===== src/rtl/ds_sys_sequencer.sv =====
// Sequencer that owns the image-downsampler's data memory: load the image from a byte
// stream, hand the memory to the processor, then stream the result out on a valid/ready port.
module ds_sys_sequencer #(
  parameter int ADDR_W      = 19,
  parameter int IMG_BYTES   = 65536,
  parameter int OUT_BASE    = 65536,
  parameter int OUT_BYTES   = 16384,
  parameter int RUN_TIMEOUT = 4194304
) (
  input  logic              clk,
  input  logic              RST,
  input  logic              go,
  input  logic              rx_valid,
  input  logic [7:0]        rx_data,
  output logic              tx_valid,
  output logic [7:0]        tx_data,
  input  logic              tx_ready,
  output logic              proc_start,
  input  logic              proc_status,
  input  logic [1:0]        proc_mem,
  input  logic [ADDR_W-1:0] proc_addr,
  input  logic [7:0]        proc_wdata,
  output logic [7:0]        proc_rdata,
  output logic [ADDR_W-1:0] dm_addr,
  output logic [7:0]        dm_wdata,
  output logic              dm_we,
  input  logic [7:0]        dm_rdata,
  output logic [2:0]        phase,
  output logic              busy,
  output logic              done,
  output logic              err
);

  // Output handshake: a result byte moves when tx_valid && tx_ready on a rising edge;
  // tx_valid is only raised in DUMP_TX and tx_data is held constant until that handshake.
  typedef enum logic [2:0] {
    S_IDLE      = 3'd0,
    S_LOAD      = 3'd1,
    S_START     = 3'd2,
    S_RUN       = 3'd3,
    S_DUMP_ADDR = 3'd4,
    S_DUMP_CAP  = 3'd5,
    S_DUMP_TX   = 3'd6,
    S_DONE      = 3'd7
  } state_t;

  localparam logic [ADDR_W:0] LOAD_LAST = (ADDR_W+1)'(IMG_BYTES - 1);
  localparam logic [ADDR_W:0] DUMP_LAST = (ADDR_W+1)'(OUT_BYTES - 1);
  localparam logic [31:0]     RUN_LAST  = 32'(RUN_TIMEOUT - 1);
  localparam logic [ADDR_W-1:0] OUT_BASE_A = ADDR_W'(OUT_BASE);

  state_t            r_state, w_next;
  logic [ADDR_W:0]   r_load_cnt, r_dump_cnt;
  logic [31:0]       r_run_cnt;
  logic [7:0]        r_tx_data;
  logic              r_err;
  logic [ADDR_W-1:0] w_dump_addr;

  assign w_dump_addr = OUT_BASE_A + r_dump_cnt[ADDR_W-1:0];

  always_comb begin
    w_next     = r_state;
    dm_addr    = '0;
    dm_wdata   = '0;
    dm_we      = 1'b0;
    proc_start = 1'b0;
    tx_valid   = 1'b0;
    case (r_state)
      S_IDLE: if (go) w_next = S_LOAD;
      S_LOAD: begin
        dm_addr = r_load_cnt[ADDR_W-1:0];
        if (rx_valid) begin
          dm_we    = 1'b1;
          dm_wdata = rx_data;
          if (r_load_cnt == LOAD_LAST) w_next = S_START;
        end
      end
      S_START: begin
        proc_start = 1'b1;
        w_next     = S_RUN;
      end
      S_RUN: begin
        dm_addr  = proc_addr;
        dm_wdata = proc_wdata;
        dm_we    = (proc_mem == 2'b10);
        // Completion wins over a timeout landing on the same cycle.
        if (proc_status)                 w_next = S_DUMP_ADDR;
        else if (r_run_cnt == RUN_LAST)  w_next = S_DONE;
      end
      S_DUMP_ADDR: begin
        dm_addr = w_dump_addr;
        w_next  = S_DUMP_CAP;
      end
      S_DUMP_CAP: begin
        dm_addr = w_dump_addr;
        w_next  = S_DUMP_TX;
      end
      S_DUMP_TX: begin
        dm_addr  = w_dump_addr;
        tx_valid = 1'b1;
        if (tx_ready) w_next = (r_dump_cnt == DUMP_LAST) ? S_DONE : S_DUMP_ADDR;
      end
      S_DONE: if (go) w_next = S_LOAD;
      default: w_next = S_IDLE;
    endcase
  end

  always_ff @(posedge clk) begin
    if (RST) begin
      r_state    <= S_IDLE;
      r_load_cnt <= '0;
      r_dump_cnt <= '0;
      r_run_cnt  <= '0;
      r_tx_data  <= '0;
      r_err      <= 1'b0;
    end else begin
      r_state <= w_next;
      case (r_state)
        S_IDLE: if (go) r_load_cnt <= '0;
        S_LOAD: if (rx_valid) r_load_cnt <= r_load_cnt + 1'b1;
        S_START: r_run_cnt <= '0;
        S_RUN: begin
          r_run_cnt <= r_run_cnt + 1'b1;
          if (proc_status)                r_dump_cnt <= '0;
          else if (r_run_cnt == RUN_LAST) r_err      <= 1'b1;
        end
        // DM read data is registered, so it is captured one cycle after the address.
        S_DUMP_CAP: r_tx_data <= dm_rdata;
        S_DUMP_TX: if (tx_ready && (r_dump_cnt != DUMP_LAST)) r_dump_cnt <= r_dump_cnt + 1'b1;
        S_DONE: if (go) begin
          r_err      <= 1'b0;
          r_load_cnt <= '0;
        end
        default: ;
      endcase
    end
  end

  assign tx_data    = r_tx_data;
  assign proc_rdata = dm_rdata;
  assign phase      = r_state;
  assign busy       = (r_state != S_IDLE) && (r_state != S_DONE);
  assign done       = (r_state == S_DONE);
  assign err        = r_err;

endmodule


===== config.mk =====
export PLATFORM = ihp-sg13g2
export DESIGN_NAME = ds_sys_sequencer
export DESIGN_NICKNAME = d
export VERILOG_FILES = /design/src/rtl/ds_sys_sequencer.sv
export SDC_FILE = /design/constraint.sdc
export NUM_CORES = 1
export LEC_CHECK = 0
export ABC_AREA = 1
export BUFFER_PORTS_ARGS = -buffer_cell sg13g2_buf_2
export CAP_MARGIN = 20
export CORE_AREA = 30 30 156 159
export CTS_CLUSTER_DIAMETER = 60
export DETAILED_ROUTE_END_ITERATION = 8
export DIE_AREA = 0 0 186 189
export HOLD_SLACK_MARGIN = 0.12
export PLACE_DENSITY_LB_ADDON = 0.15
export SLEW_MARGIN = 10
export SYNTH_ARGS = -nofsm -noshare
export SYNTH_HDL_FRONTEND = slang
export SYNTH_SLANG_ARGS = --single-unit

===== constraint.sdc =====
create_clock -name clk -period 2.45 [get_ports clk]
set_clock_uncertainty 0.1 [all_clocks]
set_input_delay 0.49 -clock clk [delete_from_list [all_inputs] [get_ports clk]]
set_output_delay 0.49 -clock clk [all_outputs]
set_load 0.01 [all_outputs]

==> run_results.csv, run 1 <==
group,metric,value,unit
route,drt_iter0_drc,224,
place,gp_congestion,0.569,
pwr,peakVddDrop,4.97,mV
yosys,netlist_area,8710,um^2
yosys,avgSynthCellArea,13.2,um^2
critical_path,crit_type,"reg2reg",
sta,period_share,97.5,%
yosys,synth_top_area_share,47.2,%
floorplan,coreArea,16200,um^2
clock_tree,h-tree-depth,4,
finish,syn_to_final_growth,23.9,%
yosys,synthCells,661,
sta,rsz0062_at_grt,"yes",
route,ant_nets,0,
run_status,outcome,"finished with violations",
yosys,ys.flop_type,"dfrbpq_1",
clock_tree,clkTransAtPathRegs,0.04,ns
yosys,synth_seq_cells,84,
clock_tree,cts_root_buf,"buf_4",
finish,nets,926,
floorplan,pin_count,103,
hold_path,min_from,"r_load_cnt[7]",
critical_path,regToRegSetupSlack,0.06,ns
hold_path,min_path_type,"reg2reg",
pwr,seqPwrFrac,55.2,%
pwr,swShare,25.3,%
place,dp_slack,0.156,ns
sta,setup_slack,0.0613,ns
route,wire_per_inst,22.0,um
critical_path,end_kind,"flip-flop",
critical_path,rr_endpoint,"r_run_cnt[31]",
critical_path,arrival,2.50,ns
clock_tree,numCtsBuffers,17,
pwr,internal_power,2.68,mW
yosys,ys_seq_area_share,47.2,%
place,portBuffers,102,
sta,timing.hold.ws,0.207,ns
sta,fmax,0.419,GHz
sta,finalMaxSlewViolations,0,
clock_tree,numClockSinks,84,
global_routing,grt_pass1_vias,4549,
critical_path,crit_required,2.56,ns
pwr,pwr-share-clk,24.3,%
critical_path,start_kind,"flip-flop",
hold_path,min_to,"r_load_cnt[7]",
global_routing,grt_max_degree,17,
route,drt-total-wl,19.4,mm
pwr,p_leak,380,nW
clock_tree,cts_buffer_depth,2,
floorplan,tap_cells,0,
floorplan,die_h,189,um
critical_path,cp_max_fo,4,
yosys,synthTopCellsByArea,"dfrbpq_1 (47%), nand2_1 (11%), nor2_1 (6.7%), inv_1 (6.1%), a21oi_1 (4.9%)",
finish,n_fill_cell,851,
yosys,ys.warnings.count,1,
global_routing,grt_remaining_overflow,0,
sta,drv_fanout,1,
floorplan,fp.dieW,186,um
flow_run,drv_cap,0,
sta,min_period,2.39,ns
sta,worst_pin_slew,0.319,ns
route,first_pass_iters,4,
critical_path,worst_r2r_path_depth,16,
pwr,p_switching,0.910,mW
sta,finalHoldViolCount,0,
global_routing,grt_use_total,7.35,%
route,drc,0,
finish,diodes,0,
clock_tree,cts_tree,"done",
place,hpwlAfterDp,15.9,mm
floorplan,fp-row-count,34,
clock_tree,hold_buffers,0,
critical_path,timing.rr.start,"r_run_cnt[0]",
route,vias_per_cell,5.40,
route,num_vias,4777,
global_routing,antenna_found_initial,0,
pwr,p_per_area,333,nW/um^2
global_routing,grt_pass1_wl,29.6,mm
pwr,comb_power_share,20.5,%
run_status,violations,"max-fanout violations",
yosys,synth_cell_types,23,
sta,setup_tns,0,ns
sta,slew_headroom,87.3,%
finish,drive_above_1_share,15.8,%
sta,finalSetupViolations,0,
floorplan,start_util,53.9,%
yosys,synth_largest_area_cell,"dfrbpq_1",
clock_tree,clock_latency,0.33,ns
hold_path,hold-path-cell-count,2,
floorplan,dieArea,35200,um^2
==> sequential cells by signal (all words and copies together) (netlist names) <==
signal / flops
r_load_cnt: 20
tx_data: 8
r_dump_cnt: 20
err: 1
r_run_cnt: 32
phase: 3
==> power groups by stage <==
stage                     registers, mW  clock network [mW]  logic (mW)
after floorplan                    1.99                   0       0.435
after global placement             2.00                   0       0.719
after detailed placement           2.00                   0       0.731
after CTS                          1.98               0.893       0.734
after global routing               1.99               0.941       0.820
final                              1.98               0.873       0.737
==> area by class of cell <==
| type | count | area [um^2] | area share, % |
|---|---|---|---|
| Timing Repair Buffer | 143 | 1220 | 11.3 |
| Tie cell | 84 | 610 | 5.65 |
| Sequential cell | 84 | 4120 | 38.2 |
| Multi-Input combinational cell | 448 | 3860 | 35.7 |
| Inverter | 97 | 530 | 4.91 |
| Clock buffer | 17 | 392 | 3.63 |
| Clock inverter | 12 | 65.3 | 0.605 |
==> synth_stat cells, drive strengths merged (3+ instances only) <==
library cell  instances
a21oi                47
a221oi                5
a22oi                 5
and2                  3
buf                  31
dfrbpq               84
inv                  97
nand2               133
nand2b                9
nand3                43
nand3b                3
nand4                14
nor2                 82
nor2b                15
nor3                 49
o21ai                34
==> critical path: stages (launching register included) <==
cell      delay, ns
dfrbpq_2       0.20
nand2_2        0.08
nor2_2         0.06
nand3_1        0.13
nor3_2         0.13
nand4_1        0.19
nor3_2         0.17
nand4_1        0.20
nor3_2         0.17
nand2_2        0.10
nor3_2         0.10
nand3_1        0.17
nor3_2         0.15
nand4_1        0.15
nand2_1        0.06
nand2_1        0.05
nor2_1         0.06
==> cell families (layout without fill, tap and decap cells) <==
kind of cell / after synthesis / after routing / synth area share [%]
other cells: 1 / 84 / 0.0833
xor+xnor: 2 / 2 / 0.333
compound gates: 91 / 91 / 9.89
simple gates: 355 / 355 / 33.8
flops: 84 / 84 / 47.2
buf+inv: 128 / 269 / 8.64
==> metrics by stage <==
| step | std cells | area (um^2) | total power [mW] | utilization [%] |
|---|---|---|---|---|
| final | 885 | 10800 | 3.59 | 66.8 |
| after global routing | 885 | 10800 | 3.75 | 66.8 |
| after CTS | 874 | 10700 | 3.61 | 66.1 |
| after detailed placement | 845 | 10200 | 2.73 | 63.3 |
| after global placement | 845 | 10200 | 2.72 | 63.3 |
| after floorplan | 744 | 9320 | 2.42 | - |
==> layout by cell type, fill, tap and decap left out, drive strengths merged <==
cell type / count
a21oi: 47
a221oi: 5
a22oi: 5
and2: 3
and3: 2
buf: 160
dfrbpq: 84
inv: 109
nand2: 133
nand2b: 9
nand3: 43
nand3b: 3
nand4: 14
nor2: 82
nor2b: 15
nor3: 49
nor4: 2
o21ai: 34
tiehi: 84
xnor2: 2
==> worst max path at each step <==
| stage | startpoint | to | cells after the start |
|---|---|---|---|
| final | r_run_cnt[0] | r_run_cnt[31] | 16 |
| after CTS | r_run_cnt[1] | r_run_cnt[31] | 16 |
| after global placement | r_load_cnt[0] | phase[0] | 18 |
| after global routing | r_run_cnt[2] | r_run_cnt[31] | 16 |
| after detailed placement | r_run_cnt[0] | r_run_cnt[29] | 15 |
| after floorplan | r_run_cnt[0] | r_run_cnt[31] | 16 |
==> layer usage <==
| layer | GRT usage, % | vias up | routed length (um) |
|---|---|---|---|
| Metal2 | 20.2 | 2102 | 11400 |
| Metal3 | 9.95 | 129 | 7130 |
| Metal1 | - | 2546 | - |
| Metal5 | 0 | - | 0 |
| Metal4 | 0.261 | 0 | 874 |
==> timing repair <==
item | CTS | global route
setup endpoints to repair | 0 | 13
gates resized for setup | 0 | 9
setup buffers | 0 | 11
Power figures use the tool's default switching activity.
==> inputs of run 2 (changes only) <==
- CORE_AREA: 30 30 156 159 -> 30 30 192 195
- DIE_AREA: 0 0 186 189 -> 0 0 222 225
==> run_results.csv, run 2 (synthesized netlist as in run 1, its figures left out) <==
group,metric,value,unit
critical_path,crit_type,"reg2reg",
run_status,violations,"max-fanout violations",
route,first_pass_iters,4,
finish,largest_reg_flops,32,
sta,worst_pin_slew,0.244,ns
finish,syn_to_final_growth,29.8,%
clock_tree,cts_root_buf,"buf_8",
clock_tree,h-tree-depth,4,
critical_path,arrival,2.44,ns
global_routing,grt_use_metal2,14.9,%
route,drc,0,
critical_path,crit_path_max_incr_delay,0.20,ns
sta,fmax,0.424,GHz
global_routing,grt_use_total,5.64,%
finish,n_fill_cell,1713,
hold_path,min_to,"r_run_cnt[19]",
route,drt-total-wl,20.7,mm
critical_path,regToRegSetupSlack,0.09,ns
finish,layoutNonFillerInstCount,903,
clock_tree,numCtsBuffers,17,
finish,multiInputGateArea,3870,um^2
finish,nets,944,
global_routing,grt_pass1_vias,4782,
finish,drive_above_1_share,16.5,%
finish,final_common_cell,"nand2_1",
sta,slew_headroom,90.3,%
critical_path,critPathTopFamily,"simple AND/OR/NAND/NOR gates",
critical_path,crit_required,2.53,ns
place,dp_slack,0.0531,ns
pwr,total_power,4.21,mW
floorplan,dieArea,50000,um^2
run_status,outcome,"finished with violations",
floorplan,coreArea,26300,um^2
place,dp.cells,850,
route,drt_iter0_drc,232,
clock_tree,cts_buffer_depth,2,
floorplan,die_h,225,um
floorplan,start_util,33.1,%
critical_path,critical-path-slowest-cell,"nand4_1",
global_routing,grtUsagemetal4,0.0602,%
route,vias_per_cell,5.27,
floorplan,tap_cells,0,
floorplan,pin_count,103,
sta,timing.hold.ws,0.204,ns
global_routing,grt_max_degree,17,
finish,diodes,0,
critical_path,rr_endpoint,"r_run_cnt[31]",
critical_path,end_kind,"flip-flop",
sta,min_period,2.36,ns
critical_path,cp_max_fo,4,
route,ant_nets,0,
sta,finalMaxSlewViolations,0,
pwr,p_leak,971,nW
critical_path,worst_r2r_path_depth,16,
global_routing,antenna_found_initial,0,
route,num_vias,4760,
hold_path,min_from,"r_run_cnt[19]",
pwr,peakVddDrop,5.52,mV
floorplan,fp.dieW,222,um
sta,drv_fanout,1,
global_routing,grt_remaining_overflow,0,
sta,rsz0062_at_grt,"yes",
flow_run,drv_cap,0,
global_routing,top_usage_layer,"Metal2",
sta,finalSetupViolations,0,
clock_tree,clock_latency,0.30,ns
sta,finalHoldViolCount,0,
global_routing,grt_pass1_wl,31.8,mm
clock_tree,numClockSinks,84,
finish,final_cell_mix,"nand2_1 (127), inv_1 (108), buf_2 (103), tiehi (84), nor2_1 (79)",
route,wire_per_inst,22.9,um
critical_path,timing.rr.start,"r_run_cnt[0]",
place,portBuffers,102,
global_routing,use_metal3,8.25,%
finish,seq_area,4130,um^2
critical_path,start_kind,"flip-flop",
hold_path,min_path_type,"reg2reg",
sta,period_share,96.3,%
critical_path,path_cells,"nand2_2 -> nor2_2 -> nand3_1 -> nor3_2 -> nand4_1 -> nor3_2 -> nand4_1 -> nor3_2 -> nand2_2 -> nor3_2 -> nand3_1 -> nor3_2 -> nand4_1 -> nand2_1 -> nand2_1 -> nor2_1",
critical_path,critical_path_buf_inv_count,0,
pwr,p_per_area,372,nW/um^2
sta,setup_slack,0.0911,ns
critical_path,cp_common_cell,"nor3_2",
clock_tree,clkTransAtPathRegs,0.03,ns
finish,largest-register,"r_run_cnt",
finish,reg_top3,"r_run_cnt: 32 flops, r_dump_cnt: 20 flops, r_load_cnt: 20 flops",
hold_path,hold-path-cell-count,2,
place,hpwlAfterDp,17.1,mm
floorplan,fp-row-count,43,
clock_tree,cts_tree,"done",
place,gp_congestion,0.511,
-- run 2: layout make-up --
type | instances | area share [%]
Multi-Input combinational cell | 448 | 34.2
Tie cell | 84 | 5.39
Timing Repair Buffer | 161 | 12.0
Clock buffer | 17 | 6.63
Inverter | 97 | 4.68
Clock inverter | 12 | 0.578
Sequential cell | 84 | 36.5
-- run 2: repair_timing --
item	CTS	global route
setup endpoints to repair	0	9
hold buffers	0	0
setup buffers	0	24
resized for setup	0	17
-- run 2: layer usage --
metal	vias up	wire length (um)
Metal1	2585	-
Metal2	2092	12100
Metal3	83	8190
Metal4	0	431
Metal5	-	0
-- run 2: worst max-delay path by stage --
stage	from	endpoint	slack (ns)	cells after the start
after floorplan	r_run_cnt[0]	r_run_cnt[31]	0.31	16
after global placement	r_load_cnt[0]	phase[0]	0.08	18
after detailed placement	r_load_cnt[0]	phase[0]	0.05	18
final	r_run_cnt[0]	r_run_cnt[31]	0.09	16
after CTS	r_load_cnt[0]	phase[0]	0.03	18
after global routing	r_run_cnt[0]	r_run_cnt[31]	-0.13	16
-- run 2: stage by stage --
step | TNS (ns) | utilization [%] | cell area (um^2)
2_1_floorplan | 0 | - | 9320
3_3_place_gp | 0 | 39.1 | 10300
3_5_place_dp | 0 | 39.1 | 10300
4_1_cts | 0 | 42.2 | 11100
5_1_grt | -0.216 | 43.0 | 11300
6_report | 0 | 43.0 | 11300
-- run 2: report_power, final --
part | internal [mW] | switching (mW)
Clock | 0.992 | 0.456
Combinational | 0.248 | 0.526
Sequential | 1.94 | 0.0396
Total | 3.18 | 1.02
-- run 2: tightest hold or removal path, delay by kind of cell (launching register included) --
family / cells / cell delay, ns
DFF: 1 / 0.17
AOI/OAI and AO/OA: 1 / 0.05
and+or+nand+nor: 1 / 0.04
==> inputs of run 3 (changes only) <==
- GPL_TIMING_DRIVEN: not set -> 0
==> run_results.csv, run 3 (synthesized netlist as in run 1, its figures left out) <==
group,metric,value,unit
critical_path,cp_max_fo,4,
critical_path,start_kind,"flip-flop",
sta,finalHoldViolCount,0,
hold_path,min_from,"r_load_cnt[7]",
critical_path,crit_required,2.53,ns
critical_path,regToRegSetupSlack,0.1,ns
pwr,total_power,4.25,mW
pwr,p_per_area,372,nW/um^2
place,hpwlAfterDp,17.5,mm
global_routing,grt_remaining_overflow,0,
floorplan,fp.dieW,222,um
run_status,violations,"max-fanout violations",
clock_tree,cts_root_buf,"buf_8",
route,drt_iter0_drc,160,
hold_path,hold-path-cell-count,2,
finish,final_common_cell,"nand2_1",
clock_tree,cts_buffer_depth,2,
global_routing,grt_pass1_vias,4644,
global_routing,antenna_found_initial,0,
hold_path,min_to,"r_load_cnt[7]",
place,gp_congestion,0.512,
floorplan,die_h,225,um
global_routing,grt_pass1_wl,31.5,mm
critical_path,rr_endpoint,"r_run_cnt[31]",
finish,final_cell_mix,"nand2_1 (128), inv_1 (107), buf_2 (107), tiehi (84), dfrbpq_1 (80)",
sta,timing.hold.ws,0.196,ns
sta,rsz0062_at_grt,"yes",
global_routing,grt_use_total,5.66,%
critical_path,crit_type,"reg2reg",
clock_tree,numCtsBuffers,17,
finish,drive_above_1_share,16.5,%
route,drt-total-wl,21.1,mm
finish,reg_top3,"r_run_cnt: 32 flops, r_dump_cnt: 20 flops, r_load_cnt: 20 flops",
finish,largest_reg_flops,32,
clock_tree,cts_tree,"done",
sta,finalMaxSlewViolations,0,
place,portBuffers,101,
finish,nets,958,
floorplan,coreArea,26300,um^2
floorplan,pin_count,103,
finish,largest-register,"r_run_cnt",
flow_run,drv_cap,0,
sta,setup_slack,0.0963,ns
clock_tree,clkTransAtPathRegs,0.03,ns
floorplan,fp-row-count,43,
critical_path,arrival,2.43,ns
sta,min_period,2.35,ns
sta,slew_headroom,80.9,%
route,metal2Wirelength,12.1,mm
floorplan,start_util,33.1,%
sta,setup_tns,0,ns
finish,syn_to_final_growth,31.0,%
hold_path,min_path_type,"reg2reg",
route,wire_per_inst,23.0,um
place,dp_slack,-0.117,ns
run_status,outcome,"finished with violations",
critical_path,timing.rr.start,"r_run_cnt[0]",
clock_tree,hold_buffers,0,
clock_tree,numClockSinks,84,
route,first_pass_iters,4,
route,route.metal3.wl,8.66,mm
global_routing,grt_max_degree,17,
floorplan,tap_cells,0,
route,metal4WireLength,319,um
clock_tree,clock_latency,0.29,ns
pwr,p_leak,967,nW
route,top_layer,"Metal4",
sta,finalSetupViolations,0,
critical_path,worst_r2r_path_depth,17,
clock_tree,h-tree-depth,4,
route,num_vias,4722,
finish,diodes,0,
sta,drv_fanout,1,
pwr,peakVddDrop,34.0,mV
sta,worst_pin_slew,0.480,ns
sta,fmax,0.425,GHz
route,drc,0,
critical_path,end_kind,"flip-flop",
route,ant_nets,0,
sta,period_share,96.1,%
floorplan,dieArea,50000,um^2
route,vias_per_cell,5.15,
[run 3: changes by cell type in the layout (fill, tap and decap cells not counted), moves of 2 or more]
cell	change
buf_1	+10
dfrbpq_1	+4
buf_2	+4
dfrbpq_2	-4
nor2_1	-2
nor2_2	+2
[run 3: area by class of cell]
| class | count | area, um^2 |
|---|---|---|
| clock buffer | 17 | 749 |
| multi-input combinational | 448 | 3870 |
| buffer | 31 | 225 |
| inverter | 97 | 532 |
| sequential | 84 | 4120 |
| tie | 84 | 610 |
| timing repair buffer | 144 | 1240 |
| clock inverter | 12 | 65.3 |
| fill | 1697 | 14900 |
[run 3: where the power goes]
part	total (mW)	switching [mW]	internal, mW
clock	1.44	0.451	0.991
sequential	1.97	0.0278	1.94
combinational	0.833	0.563	0.270
[run 3: layer usage]
| metal | vias up | global-route usage, % |
|---|---|---|
| Metal1 | 2607 | - |
| Metal2 | 2066 | 14.3 |
| Metal3 | 49 | 8.83 |
| Metal4 | 0 | 0 |
| Metal5 | - | 0 |
[run 3: worst max path at each step]
stage | cells after the start | slack [ns] | end | start
final | 17 | 0.1 | r_run_cnt[31] | r_run_cnt[0]
after detailed placement | 15 | -0.12 | r_run_cnt[29] | r_run_cnt[0]
after CTS | 16 | 0.008 | r_dump_cnt[19] | phase[1]
after global routing | 17 | -0.07 | r_run_cnt[31] | r_run_cnt[0]
after global placement | 16 | -0.1 | r_run_cnt[31] | r_run_cnt[0]
after floorplan | 16 | 0.31 | r_run_cnt[31] | r_run_cnt[0]
[run 3: critical path, cell delays in order (launching register included)]
cell      delay, ns
dfrbpq_2       0.20
nand2_2        0.08
nor2_2         0.06
nand3_1        0.15
nor3_2         0.14
nand4_1        0.17
nor3_2         0.18
nand4_1        0.12
buf_2          0.11
nor3_2         0.13
nand2_2        0.09
nor3_2         0.09
nand3_1        0.16
nor3_2         0.15
nand4_1        0.14
nand2_1        0.06
nand2_1        0.05
nor2_1         0.05
[run 3: timing repair]
item	CTS	global route
pin swaps	2	13
setup buffers	2	21
gates resized for setup	3	17
hold endpoints to repair	0	0
cloned	0	0
endpoints found under the setup margin	11	36
[run 3: per-stage QoR]
step           cell area, um^2  cells  utilization, %
6_report                 11400    917            43.4
4_1_cts                  11200    896            42.6
2_1_floorplan             9320    744               -
3_5_place_dp             10400    865            39.5
3_3_place_gp             10200    845            38.9
5_1_grt                  11400    917            43.4
